### config.mk
export PLATFORM = asap7
export DESIGN_NAME = seg_data_mem_dump_flat
export DESIGN_NICKNAME = d
export VERILOG_FILES = /design/src/rtl/seg_data_mem_dump_pkg.sv /design/src/rtl/seg_data_mem_dump_if.sv /design/src/rtl/seg_data_mem_dump_word_byte_serializer.sv /design/src/rtl/seg_data_mem_dump.sv /design/src/flat_wrapper.sv
export SDC_FILE = /design/constraint.sdc
export NUM_CORES = 1
export LEC_CHECK = 0
export BUFFER_PORTS_ARGS = -buffer_cell BUFx2_ASAP7_75t_R
export CORE_MARGIN = 1.2
export CORE_UTILIZATION = 50
export CORNER = BC
export CTS_CLUSTER_SIZE = 25
export DETAILED_ROUTE_END_ITERATION = 12
export GPL_TIMING_DRIVEN = 0
export PLACE_DENSITY = 0.87
export SETUP_SLACK_MARGIN = 20.0
export SYNTH_ARGS = -nofsm -noshare
export SYNTH_HDL_FRONTEND = slang
export SYNTH_HIERARCHICAL = 1
export SYNTH_MINIMUM_KEEP_SIZE = 0
export SYNTH_SLANG_ARGS = --single-unit
### constraint.sdc
# times in ps, capacitances in fF
create_clock -name i_clk -period 197 [get_ports i_clk]
set_input_delay 19.7 -clock i_clk [delete_from_list [all_inputs] [get_ports i_clk]]
set_output_delay 19.7 -clock i_clk [all_outputs]
set_load 0.5 [all_outputs]
### src/rtl/seg_data_mem_dump_pkg.sv
// rtl/seg_data_mem_dump_pkg.sv - shared constants and state encoding for the data-memory dump
package seg_data_mem_dump_pkg;

    localparam int LEN            = 32;
    localparam int NB_BYTE        = 8;
    localparam int BYTES_PER_WORD = LEN / NB_BYTE;

    // Read latency of the data memory debug port; the memory instance uses the same values.
    localparam int LOW_LATENCY    = 1;
    localparam int HIGH_LATENCY   = 2;

    typedef enum logic [2:0] {
        IDLE    = 3'd0,
        READ    = 3'd1,
        WAIT_RD = 3'd2,
        SEND    = 3'd3,
        WAIT_TX = 3'd4,
        DONE    = 3'd5
    } dump_state_t;

endpackage

### src/rtl/seg_data_mem_dump_if.sv
// rtl/seg_data_mem_dump_if.sv - memory read port, byte transmitter and control signals of the dump block
interface seg_data_mem_dump_if #(
    parameter int LEN          = 32,
    parameter int NB_BYTE      = 8,
    parameter int NB_DATA_ADDR = 5
);
    logic                    i_start;
    logic [LEN-1:0]          i_mem_data;
    logic [NB_DATA_ADDR-1:0] o_mem_addr;
    logic                    o_mem_rd_en;
    logic [NB_BYTE-1:0]      o_tx_data;
    logic                    o_tx_start;
    logic                    i_tx_done;
    logic                    o_busy;
    logic                    o_done;

    // The dump block drives the memory address and the transmitter.
    modport master (
        input  i_start, i_mem_data, i_tx_done,
        output o_mem_addr, o_mem_rd_en, o_tx_data, o_tx_start, o_busy, o_done
    );

    // Memory, transmitter and debug controller around the dump block.
    modport slave (
        output i_start, i_mem_data, i_tx_done,
        input  o_mem_addr, o_mem_rd_en, o_tx_data, o_tx_start, o_busy, o_done
    );
endinterface

### src/rtl/seg_data_mem_dump_word_byte_serializer.sv
// rtl/seg_data_mem_dump_word_byte_serializer.sv - splits one captured word into MSB-first transmit bytes
module seg_data_mem_dump_word_byte_serializer
    import seg_data_mem_dump_pkg::*;
#(
    parameter int LEN     = 32,
    parameter int NB_BYTE = 8
) (
    input  logic               i_clk,
    input  logic               i_rst,
    input  logic               i_load,
    input  logic [LEN-1:0]     i_word,
    input  logic               i_wait_tx,
    input  logic               i_tx_done,
    output logic               o_tx_start,
    output logic [NB_BYTE-1:0] o_tx_data,
    output logic               o_byte_done,
    output logic               o_word_done
);
    localparam int WORD_BYTES = LEN / NB_BYTE;
    localparam int NB_IDX     = (WORD_BYTES > 1) ? $clog2(WORD_BYTES) : 1;

    logic [LEN-1:0]    word_q;
    logic [NB_IDX-1:0] idx_q;
    logic [LEN-1:0]    word_src;
    logic [NB_IDX-1:0] idx_src;
    logic              ack;
    logic              step;

    // A transmitter acknowledge only counts while waiting for it.
    assign ack         = i_wait_tx & i_tx_done;
    assign o_byte_done = ack & (idx_q != '0);
    assign o_word_done = ack & (idx_q == '0);
    assign step        = i_load | o_byte_done;

    // Word and index feeding the next SEND: a fresh word starts at its top byte.
    always_comb begin
        word_src = word_q;
        idx_src  = idx_q - 1'b1;
        if (i_load) begin
            word_src = i_word;
            idx_src  = NB_IDX'(WORD_BYTES - 1);
        end
    end

    // Word register and byte index advance on capture and on each intermediate acknowledge.
    always_ff @(posedge i_clk or negedge i_rst) begin
        if (!i_rst) begin
            word_q <= '0;
            idx_q  <= '0;
        end else if (step) begin
            word_q <= word_src;
            idx_q  <= idx_src;
        end
    end

    // Registered strobe and byte; the byte holds until the next SEND.
    always_ff @(posedge i_clk or negedge i_rst) begin
        if (!i_rst) begin
            o_tx_start <= 1'b0;
            o_tx_data  <= '0;
        end else begin
            o_tx_start <= step;
            if (step) begin
                o_tx_data <= word_src[idx_src*NB_BYTE +: NB_BYTE];
            end
        end
    end

endmodule

### src/rtl/seg_data_mem_dump.sv
// rtl/seg_data_mem_dump.sv - walks data memory and streams every word to the byte transmitter
module seg_data_mem_dump #(
    parameter int LEN            = seg_data_mem_dump_pkg::LEN,
    parameter int NB_BYTE        = seg_data_mem_dump_pkg::NB_BYTE,
    parameter int RAM_DEPTH_DATA = 21,
    parameter int NB_DATA_ADDR   = 5,
    parameter int READ_LATENCY   = seg_data_mem_dump_pkg::LOW_LATENCY
) (
    input  logic                i_clk,
    input  logic                i_rst,
    seg_data_mem_dump_if.master bus
);
    import seg_data_mem_dump_pkg::*;

    dump_state_t             state_q;
    dump_state_t             state_d;
    logic [NB_DATA_ADDR-1:0] addr_q;
    logic [1:0]              lat_q;
    logic                    rd_en_q;
    logic                    done_q;
    logic                    load;
    logic                    byte_done;
    logic                    word_done;
    logic                    last_word;

    assign load      = (state_q == WAIT_RD) && (lat_q == 2'd0);
    assign last_word = (addr_q == NB_DATA_ADDR'(RAM_DEPTH_DATA - 1));

    assign bus.o_mem_addr  = addr_q;
    assign bus.o_mem_rd_en = rd_en_q;
    assign bus.o_done      = done_q;
    assign bus.o_busy      = (state_q != IDLE);

    seg_data_mem_dump_word_byte_serializer #(
        .LEN     (LEN),
        .NB_BYTE (NB_BYTE)
    ) u_serializer (
        .i_clk       (i_clk),
        .i_rst       (i_rst),
        .i_load      (load),
        .i_word      (bus.i_mem_data),
        .i_wait_tx   (state_q == WAIT_TX),
        .i_tx_done   (bus.i_tx_done),
        .o_tx_start  (bus.o_tx_start),
        .o_tx_data   (bus.o_tx_data),
        .o_byte_done (byte_done),
        .o_word_done (word_done)
    );

    // State register.
    always_ff @(posedge i_clk or negedge i_rst) begin
        if (!i_rst) begin
            state_q <= IDLE;
        end else begin
            state_q <= state_d;
        end
    end

    // Next-state: read cycle, latency wait, byte handshake, stop after the last word.
    always_comb begin
        state_d = state_q;
        case (state_q)
            IDLE:    if (bus.i_start) state_d = READ;
            READ:    state_d = WAIT_RD;
            WAIT_RD: if (lat_q == 2'd0) state_d = SEND;
            SEND:    state_d = WAIT_TX;
            WAIT_TX: begin
                if (byte_done) begin
                    state_d = SEND;
                end else if (word_done) begin
                    state_d = last_word ? DONE : READ;
                end
            end
            DONE:    state_d = IDLE;
            default: state_d = IDLE;
        endcase
    end

    // Word address and memory latency counter.
    always_ff @(posedge i_clk or negedge i_rst) begin
        if (!i_rst) begin
            addr_q <= '0;
            lat_q  <= 2'd0;
        end else begin
            if ((state_q == IDLE) && bus.i_start) begin
                addr_q <= '0;
            end else if (word_done && !last_word) begin
                addr_q <= addr_q + 1'b1;
            end
            if (state_q == READ) begin
                lat_q <= 2'(READ_LATENCY - 1);
            end else if ((state_q == WAIT_RD) && (lat_q != 2'd0)) begin
                lat_q <= lat_q - 2'd1;
            end
        end
    end

    // Registered read strobe and completion pulse, high exactly while in READ / DONE.
    always_ff @(posedge i_clk or negedge i_rst) begin
        if (!i_rst) begin
            rd_en_q <= 1'b0;
            done_q  <= 1'b0;
        end else begin
            rd_en_q <= (state_d == READ);
            done_q  <= (state_d == DONE);
        end
    end

endmodule

### src/flat_wrapper.sv
// flat-port wrapper written by rule: the top's interface ports become plain ports
module seg_data_mem_dump_flat import seg_data_mem_dump_pkg::*;
#(
    parameter int LEN            = seg_data_mem_dump_pkg::LEN,
    parameter int NB_BYTE        = seg_data_mem_dump_pkg::NB_BYTE,
    parameter int RAM_DEPTH_DATA = 21,
    parameter int NB_DATA_ADDR   = 5,
    parameter int READ_LATENCY   = seg_data_mem_dump_pkg::LOW_LATENCY
)
  (i_clk, i_rst, bus_i_start, bus_i_mem_data, bus_i_tx_done, bus_o_mem_addr, bus_o_mem_rd_en, bus_o_tx_data, bus_o_tx_start, bus_o_busy, bus_o_done);
  seg_data_mem_dump_if #(.LEN(LEN), .NB_BYTE(NB_BYTE), .NB_DATA_ADDR(NB_DATA_ADDR)) bus_i ();
  input  logic i_clk;
  input  logic i_rst;
  input wire logic [$bits(bus_i.i_start)-1:0] bus_i_start;
  input wire logic [$bits(bus_i.i_mem_data)-1:0] bus_i_mem_data;
  input wire logic [$bits(bus_i.i_tx_done)-1:0] bus_i_tx_done;
  output wire logic [$bits(bus_i.o_mem_addr)-1:0] bus_o_mem_addr;
  output wire logic [$bits(bus_i.o_mem_rd_en)-1:0] bus_o_mem_rd_en;
  output wire logic [$bits(bus_i.o_tx_data)-1:0] bus_o_tx_data;
  output wire logic [$bits(bus_i.o_tx_start)-1:0] bus_o_tx_start;
  output wire logic [$bits(bus_i.o_busy)-1:0] bus_o_busy;
  output wire logic [$bits(bus_i.o_done)-1:0] bus_o_done;
  assign bus_i.i_start = bus_i_start;
  assign bus_i.i_mem_data = bus_i_mem_data;
  assign bus_i.i_tx_done = bus_i_tx_done;
  assign bus_o_mem_addr = bus_i.o_mem_addr;
  assign bus_o_mem_rd_en = bus_i.o_mem_rd_en;
  assign bus_o_tx_data = bus_i.o_tx_data;
  assign bus_o_tx_start = bus_i.o_tx_start;
  assign bus_o_busy = bus_i.o_busy;
  assign bus_o_done = bus_i.o_done;
  seg_data_mem_dump #(.LEN(LEN), .NB_BYTE(NB_BYTE), .RAM_DEPTH_DATA(RAM_DEPTH_DATA), .NB_DATA_ADDR(NB_DATA_ADDR), .READ_LATENCY(READ_LATENCY)) u_core (.i_clk(i_clk), .i_rst(i_rst), .bus(bus_i));
endmodule
==> out/qor.txt, run 1 <==
Setup crit end kind: flop
status: finished with violations
Setup crit start kind: flop
router iterations before antenna repair: 3
Tmin final: 212 ps
post-synthesis sequential area ratio: 49.8%
GRT Total Usage: 8.02%
Detail Route Antenna Nets: 0
endpoints failing setup: 18
slew margin rel.: 46.2%
vias in the first global route: 2746
Core Footprint: 67.8 um^2
share of layout cells above drive strength 1: 44.9%
vias per cell: 6.07
Clock Sinks: 47
Clock Pin Slew Worst Setup and Hold Paths: 28 ps
Ys Warns: 34
Final Hold Viols: 2
CP Data Arrival Time: 242 ps
M3 WL: 413 um
RD Place Congestion: 0.593
first-pass GRT wire length: 1250 um
power per cell area: 37300 nW/um^2
r2r setup slk: -15 ps
Worst Hold Margin: -3.20 ps
Synth top area share: 49.8%
Lkg Pwr: 26.7 nW
Synth Register Bits: 47
CTS tree: done
port bufs: 52
Max Cap Violations: 0
I/O Pins: 53
Synth cell types: 31
final WL: 781 um
largest net degree at the start of global routing: 48
Iter 0 DRT Violations: 81
Syn Std Cell Area: 35.8 um^2
M4 WL post-DR: 77 um
row cnt: 30
fin nets: 450
Die Ht: 10.9 um
fin area: 50.2 um^2
fmax: 4.71 GHz
final slew viol count: 0
Detail Placement HPWL: 530 um
Total Negative Setup Slacks: -67.0 ps
Critical Path Fanout Max: 4
Yosys top cell by area: DFFASRHQNx1
Clock Skew: 3.45 ps
Clock Tree Buf Depth: 2
Layout area overhead: 40.5%
fin util: 74.1%
Layout Cells excl Fill: 474
DR WL/cell: 1.65 um
Clock H-tree levels: 2
TritonCTS buffer count: 5
final period utilization: 108%
RSZ-0062 raised after global routing: true
# placed instances: 405
worst min path class: input port to asynchronous set/reset pin
fin worst setup slack: -15.3 ps
synthesized instance count: 248
critical path data required time: 226 ps
antenna diode count: 0
chip width: 10.9 um
full die area: 118 um^2
Peak VDD IR: 8.71 mV
failing checks: hold timing, setup timing
drt drc: 0
Starting Density: 52.7%
Clk Latency, worst-skew pair: 41 ps
Root Buffer: BUFx2
Area after DPL: 43.7 um^2
GRT overflow: 0
Worst-Margin Slew: 172 ps
syn avg cell area: 0.144 um^2
critical path type: flop to flop
M2 WL: 254 um
ranking of synthesized cells by area: DFFASRHQNx1 50%, AO21x1 10%, NOR2x1 7.8%
Vias: 2879
top sig layer: M5
layout make-up:
type	count	area (um^2)
buffer	14	2.11
clock buffer	6	0.437
clock inverter	1	0.0729
fill	323	17.6
inverter	34	1.65
multi-input combinational	151	15.4
sequential	47	17.8
tap	60	1.75
tie	47	2.06
timing repair buffer	114	8.92
placed cells by master (no fill, tap or decap), types with 3 or more instances in the layout:
cell type	n
AND2x2	9
AND2x4	7
AND3x1	6
AO21x1	41
AO222x2	7
AOI21x1	3
BUFx12f	3
BUFx2	101
BUFx3	17
BUFx6f	11
DFFASRHQNx1	47
INVx1	29
NAND2x1	6
NOR2x1	32
OA21x2	3
OAI21x1	3
OR2x2	10
OR3x1	8
TIEHIx1	47
cell usage after synthesis, drive strengths merged:
cell type,count
OA21,3
DFFASRHQN,47
OAI22,1
OA211,2
NOR2,32
AO222,7
OAI21,3
XNOR2,1
OR3,9
NAND2,7
AND5,2
AO21,41
TIEHI,2
BUF,14
OR2,11
OR4,2
AND2,16
AND3,7
AO32,1
AOI21,3
INV,34
AOI211,1
XOR2,2
layer usage:
layer | vias to the layer above | global-route usage [%]
M2 | 1543 | 16.3
M4 | 37 | 2.26
M3 | 207 | 17.0
M7 | - | 0
M6 | 0 | 0
M5 | 0 | 3.41
M1 | 1092 | -
critical path: stages, from the launching register on:
cell and delay, ps:
DFFASRHQNx1 43, BUFx3 16, AND2x4 14, AND2x4 14, AND2x4 14, AND2x4 15
OR3x1 23, BUFx3 15, OAI22x1 10, AOI21x1 10, INVx1 11, AND2x4 14
stage by stage:
step           hold slack [ps]  setup slack [ps]  total power [mW]
5_1_grt                  0.129             -19.5              1.93
4_1_cts                  0.274             -12.0              1.81
3_5_place_dp              33.7             -20.2              1.51
2_1_floorplan             2.80             -11.9              1.36
6_report                 -3.20             -15.3              1.87
3_3_place_gp              33.5             -18.1              1.49
what timing repair did:
item                                    4_1_cts  5_1_grt
cloned                                        1        1
setup buffers                                13        5
gates resized for setup                      27        8
hold endpoints to repair                     24        0
endpoints found under the setup margin       44       44
pin swaps                                     5        9
hold buffers                                 42        0
cells by family (layout without fill, tap and decap cells):
logic type | Yosys count | after routing | synth area share (%)
DFF | 47 | 47 | 49.8
AOI/OAI and AO/OA | 62 | 62 | 18.1
xor gates and xnor gates | 3 | 3 | 1.35
and+or+nand+nor | 86 | 86 | 22.5
buffers and inverters | 48 | 169 | 7.95
other | 2 | 47 | 0.245
state kept, by name, summed over array words and instances (netlist names):
| register | cells |
|---|---|
| u_core/u_serializer/word_q | 24 |
| u_core/u_serializer/o_tx_data | 8 |
| u_core/bus.o_mem_addr | 5 |
| u_core/state_q | 3 |
| u_core/lat_q | 2 |
| u_core/u_serializer/idx_q | 2 |
| u_core/bus.o_done | 1 |
| u_core/bus.o_mem_rd_en | 1 |
| u_core/u_serializer/o_tx_start | 1 |
power by group:
group / leakage, nW / switching (mW) / internal (mW)
sequential: 5.29 / 0.0836 / 0.534
clock: 0.310 / 0.111 / 0.0439
combinational: 21.1 / 0.472 / 0.626
path summary, 6_finish.rpt:
check	startpoint	endpoint	cells after the start
min in group i_clk	bus_i_start	u_core/bus.o_mem_addr[0]$_DFFE_PN0P_	3
setup reg to reg	u_core/state_q[0]$_DFF_PN0_	u_core/bus.o_done$_DFF_PN0_	11
hold / removal	i_rst	u_core/lat_q[1]$_DFFE_PN0P_	1
hold reg to reg	u_core/lat_q[1]$_DFFE_PN0P_	u_core/lat_q[1]$_DFFE_PN0P_	1
setup / recovery	u_core/state_q[0]$_DFF_PN0_	u_core/bus.o_done$_DFF_PN0_	11
max in group asynchronous	i_rst	u_core/u_serializer/word_q[9]$_DFFE_PN0P_	1
No activity file was read; power rests on OpenSTA's default activity.
==> inputs of run 2 (changes only) <==
--- a/config.mk
+++ b/config.mk
@@ -12,7 +12,7 @@
 export CTS_CLUSTER_SIZE = 25
 export DETAILED_ROUTE_END_ITERATION = 12
 export GPL_TIMING_DRIVEN = 0
-export PLACE_DENSITY = 0.87
+export PLACE_DENSITY = 0.8
 export SETUP_SLACK_MARGIN = 20.0
 export SYNTH_ARGS = -nofsm -noshare
 export SYNTH_HDL_FRONTEND = slang
==> run 2 against run 1 <==
Effect of this change:
- the run ends with setup timing unresolved
- clock power is 6% higher
- total power is 3.6% higher
- non-clock buffer count is 1 lower
- die area stayed put
- maximum frequency is 1.2% higher
- largest cell class unchanged
==> out/qor.txt, run 2 (same netlist as run 1, synthesis figures left out) <==
worst path cell trace: BUFx3 -> BUFx3 -> BUFx6f -> INVx3 -> AND5x2 -> BUFx6f -> INVx6 -> BUFx12f -> OR2x2 -> AO222x2
worst min path class: input port to asynchronous set/reset pin
RSZ-0062 raised after global routing: true
GRT overflow: 0
M2 WL: 280 um
first-pass GRT wire length: 1260 um
failing checks: setup timing
Worst Setup SP: u_core/state_q[1]$_DFF_PN0_
power per cell area: 38000 nW/um^2
RD Place Congestion: 0.541
Layout area overhead: 42.7%
Clock H-tree levels: 2
r2r startpoint: u_core/state_q[1]$_DFF_PN0_
pre-CTS WS: -18.5 ps
endpoints failing setup: 18
vias in the first global route: 2681
fin worst setup slack: -12.8 ps
chip width: 10.9 um
final WL: 772 um
share of layout cells above drive strength 1: 45.3%
CTS tree: done
# placed instances: 405
I/O Pins: 53
fin util: 75.3%
fin area: 51.0 um^2
Iter 0 DRT Violations: 57
largest net degree at the start of global routing: 48
CP max stage delay: 44 ps
slew margin rel.: 52.9%
status: finished with violations
Critical Path Fanout Max: 7
TritonCTS buffer count: 5
DR WL/cell: 1.63 um
final slew viol count: 0
M4 WL post-DR: 66 um
most frequent cells in the layout: 101 x BUFx2, 47 x DFFASRHQNx1, 47 x TIEHIx1
Final Hold Viols: 0
Clock Sinks: 47
antenna diode count: 0
Setup crit start kind: flop
Setup crit end kind: flop
Total Negative Setup Slacks: -150 ps
GRT Total Usage: 7.94%
commonest non-fill, non-tap cell in the layout: BUFx2
Clock Pin Slew Worst Setup and Hold Paths: 31 ps
Die Ht: 10.9 um
row cnt: 30
Clk Latency, worst-skew pair: 41 ps
router iterations before antenna repair: 3
fmax: 4.77 GHz
Vias: 2872
# fillers: 350
final period utilization: 107%
critical path type: flop to flop
Starting Density: 52.7%
vias per cell: 6.05
Peak VDD IR: 10.3 mV
port bufs: 52
Top reg by flops: u_core/u_serializer/word_q
M3 WL: 393 um
critical path data required time: 236 ps
Max Cap Violations: 0
Clock Tree Buf Depth: 2
drt drc: 0
Lkg Pwr: 27.6 nW
fin nets: 450
storage element area: 17.8 um^2
Layout Cells excl Fill: 475
CP Data Arrival Time: 249 ps
Detail Route Antenna Nets: 0
Clock Skew: 3.78 ps
Area after DPL: 43.7 um^2
multi-input logic area: 15.6 um^2
Worst-Margin Slew: 151 ps
full die area: 118 um^2
Tmin final: 210 ps
Critical-path top delay cell: DFFASRHQNx1
Root Buffer: BUFx2
Core Footprint: 67.8 um^2
Detail Placement HPWL: 512 um
max reg flops: 24
[run 2: what timing repair did]
action	in CTS	in global routing
gates cloned	2	1
pin swaps	7	8
endpoints found under the hold margin	25	0
gates resized for setup	33	7
endpoints found under the setup margin	44	44
setup buffers	15	1
hold buffers	43	0
[run 2: through the flow]
step | power, mW | hold slack, ps
after floorplan | 1.36 | 2.80
after global placement | 1.50 | 33.6
after detailed placement | 1.51 | 33.7
after CTS | 1.89 | 4.21
after global routing | 2.00 | 1.65
final | 1.94 | 0.341
[run 2: final timing paths]
check                      slack, ps  depth (start not counted)                                           end
setup reg to reg                 -13                         10  u_core/u_serializer/o_tx_data[4]$_DFFE_PN0P_
hold / removal                   0.3                          1                   u_core/lat_q[1]$_DFFE_PN0P_
setup / recovery                 -13                         10  u_core/u_serializer/o_tx_data[4]$_DFFE_PN0P_
max in group asynchronous        164                          1  u_core/u_serializer/o_tx_data[4]$_DFFE_PN0P_
hold reg to reg                   41                          1                   u_core/lat_q[1]$_DFFE_PN0P_
min in group i_clk                 4                          3  u_core/u_serializer/o_tx_data[3]$_DFFE_PN0P_
[run 2: routing by layer]
layer	GRT usage [%]	vias to the layer above	part of all wire (%)
M1	-	1095	-
M2	17.7	1560	36
M3	16.6	180	51
M4	1.93	37	8.5
M5	2.27	0	4.0
M6	0	0	0
M7	0	-	0
[run 2: worst max-delay path: cells and delay by family (launching register included)]
family / cells / cell delay (ps)
buf+inv: 7 / 90
simple gates: 2 / 41
flops: 1 / 44
compound gates: 1 / 27
[run 2: final cells by class]
type,instances,area share [%]
Clock inverter,2,0.286
Tie cell,47,4.03
Inverter,34,3.26
Multi-Input combinational cell,152,30.5
Clock buffer,6,0.857
Tap cell,60,3.43
Sequential cell,47,34.9
Timing Repair Buffer,113,18.1
Buffer,14,4.57
[run 2: report_power, final]
part / total, mW / internal [mW] / switching (mW)
Clock: 0.165 / 0.0471 / 0.118
Sequential: 0.617 / 0.534 / 0.0827
Combinational: 1.16 / 0.668 / 0.488
==> inputs of run 3 (changes only) <==
--- a/config.mk
+++ b/config.mk
@@ -6,14 +6,16 @@
 export NUM_CORES = 1
 export LEC_CHECK = 0
 export BUFFER_PORTS_ARGS = -buffer_cell BUFx2_ASAP7_75t_R
+export CORE_ASPECT_RATIO = 0.6
 export CORE_MARGIN = 1.2
 export CORE_UTILIZATION = 50
 export CORNER = BC
 export CTS_CLUSTER_SIZE = 25
 export DETAILED_ROUTE_END_ITERATION = 12
 export GPL_TIMING_DRIVEN = 0
-export PLACE_DENSITY = 0.8
+export PLACE_DENSITY = 0.77
 export SETUP_SLACK_MARGIN = 20.0
+export SLEW_MARGIN = 25
 export SYNTH_ARGS = -nofsm -noshare
 export SYNTH_HDL_FRONTEND = slang
 export SYNTH_HIERARCHICAL = 1
==> constraint.sdc (replaced) <==
# times in ps, capacitances in fF
create_clock -name i_clk -period 210 [get_ports i_clk]
set_input_delay 21 -clock i_clk [delete_from_list [all_inputs] [get_ports i_clk]]
set_output_delay 21 -clock i_clk [all_outputs]
set_load 0.5 [all_outputs]
==> run 3 against run 2 <==
Effect of this change:
- the run ends with hold timing, setup timing unresolved
- clock power increased by 29%
- count of clock-buffer cells in the layout increased by 1
- via count increased by 1.2%
- largest cell class unchanged
- highest routed layer unchanged
==> out/qor.txt, run 3 (same netlist as run 1, synthesis figures left out) <==
R2R Path End: u_core/bus.o_mem_rd_en$_DFF_PN0_
most repeated library cell on the critical path: AND2x4
port bufs: 52
power per cell area: 36900 nW/um^2
first-pass GRT wire length: 1230 um
Clock Pin Slew Worst Setup and Hold Paths: 20 ps
M3 Usage GRT: 13.7%
CP max stage delay: 41 ps
critical path data required time: 250 ps
Clock Sinks: 47
Top reg by flops: u_core/u_serializer/word_q
Clock Tree Buf Depth: 2
fin area: 50.4 um^2
final WL: 808 um
Setup crit end kind: flop
CTS tree: done
final period utilization: 100%
vias per cell: 6.33
Setup crit start kind: flop
DR WL/cell: 1.76 um
global route hottest layer: M2
Die Ht: 8.95 um
Lkg Pwr: 27.4 nW
Detail Placement HPWL: 554 um
Peak VDD IR: 21.4 mV
storage element area: 17.8 um^2
fin worst setup slack: -0.509 ps
most frequent cells in the layout: 93 x BUFx2, 47 x DFFASRHQNx1, 47 x TIEHIx1
largest net degree at the start of global routing: 48
Starting Density: 53.0%
critical path type: flop to flop
Clock H-tree levels: 2
GRT Total Usage: 8.07%
Final Hold Viols: 3
TritonCTS buffer count: 5
fin nets: 448
router iterations before antenna repair: 3
share of layout cells above drive strength 1: 44.8%
GRT overflow: 0
Vias: 2907
Clock Skew: 3.03 ps
r2r startpoint: u_core/state_q[0]$_DFF_PN0_
Layout area overhead: 41.1%
Tmin final: 211 ps
drt drc: 0
worst path cell trace: BUFx3 -> AND2x4 -> AND2x4 -> AND2x4 -> AND2x4 -> OR3x1 -> OA211x2 -> OA211x2 -> AND2x4
RD Place Congestion: 0.561
Clk Latency, worst-skew pair: 44 ps
fin util: 74.8%
grt M4 use: 2.24%
worst-case reg-to-reg path depth: 9
Total Negative Setup Slacks: -0.509 ps
Worst Setup SP: u_core/state_q[0]$_DFF_PN0_
multi-input logic area: 15.6 um^2
vias in the first global route: 2538
Critical-path top delay cell: DFFASRHQNx1
CP Data Arrival Time: 251 ps
max reg flops: 24
Area after DPL: 43.2 um^2
final slew viol count: 0
commonest non-fill, non-tap cell in the layout: BUFx2
Core Footprint: 67.4 um^2
antenna diode count: 0
slew margin rel.: 45.8%
Root Buffer: BUFx4
r2r setup slk: -0.5 ps
status: finished with violations
Worst Hold Margin: -3.30 ps
Worst-Margin Slew: 173 ps
GRT M2 Usage: 21.1%
row cnt: 23
Critical Path Fanout Max: 4
Detail Route Antenna Nets: 0
Max Cap Violations: 0
failing checks: hold timing, setup timing
# fillers: 316
I/O Pins: 53
chip width: 13.3 um
endpoints failing setup: 1
full die area: 119 um^2
RSZ-0062 raised after global routing: true
fmax: 4.75 GHz
Iter 0 DRT Violations: 71
worst min path class: input port to asynchronous set/reset pin
-- run 3: changes by cell type in the layout (fill, tap and decap cells not counted), moves of 2 or more --
| cell | before | now |
|---|---|---|
| AND2x2 | 9 | 5 |
| AND2x4 | 7 | 11 |
| BUFx12f | 8 | 4 |
| BUFx2 | 101 | 93 |
| BUFx4 | 0 | 6 |
| BUFx6f | 7 | 9 |
| BUFx8 | 0 | 2 |
| INVx3 | 5 | 0 |
| INVx4 | 0 | 3 |
-- run 3: layout make-up --
type | instances | area share (%)
sequential | 47 | 35.3
multi-input combinational | 151 | 30.9
timing repair buffer | 112 | 17.6
buffer | 14 | 4.19
tie | 47 | 4.08
inverter | 34 | 3.32
tap | 46 | 2.66
clock buffer | 7 | 1.71
clock inverter | 1 | 0.173
-- run 3: routing by layer --
metal  routed length, um  vias up
M1                     -     1089
M2                   311     1542
M3                   353      240
M4                   107       36
M5                    35        0
M6                     0        0
M7                     0        -
-- run 3: critical path, delay by kind of cell, from the launching register on --
| kind | cells | cell delay [ps] |
|---|---|---|
| compound gates | 2 | 54 |
| flops | 1 | 41 |
| buf+inv | 1 | 16 |
| simple gates | 6 | 95 |
-- run 3: how the worst max path moves through the flow --
stage	endpoint	slack, ps	cells past startpoint
after global placement	u_core/bus.o_mem_rd_en$_DFF_PN0_	-6	9
after global routing	u_core/bus.o_done$_DFF_PN0_	-6	11
after CTS	u_core/bus.o_mem_rd_en$_DFF_PN0_	-0.5	9
after detailed placement	u_core/bus.o_mem_rd_en$_DFF_PN0_	-8	9
final	u_core/bus.o_mem_rd_en$_DFF_PN0_	-0.5	9
after floorplan	u_core/bus.o_mem_rd_en$_DFF_PN0_	0.5	9
-- run 3: stage by stage --
stage          setup WS, ps  power, mW  std cells
3_5_place_dp          -7.94       1.42        391
6_report             -0.509       1.86        459
3_3_place_gp          -6.18       1.41        391
4_1_cts              -0.501       1.72        443
5_1_grt               -6.23       1.92        459
2_1_floorplan         0.460       1.27        293
-- run 3: repair_timing --
| action | 4_1_cts | 5_1_grt |
|---|---|---|
| hold buffers | 32 | 8 |
| gates resized for setup | 18 | 28 |
| gates cloned | 2 | 2 |
| setup buffers | 10 | 6 |
| setup endpoints to repair | 31 | 37 |
| pin swaps | 10 | 9 |
| hold endpoints to repair | 21 | 8 |
-- run 3: where the power goes --
part | internal (mW) | leakage [nW] | switching (mW) | total, mW
logic | 0.611 | 21.4 | 0.455 | 1.07
registers | 0.502 | 5.29 | 0.0792 | 0.581
clock network | 0.103 | 0.750 | 0.110 | 0.213
total | 1.22 | 27.4 | 0.645 | 1.86
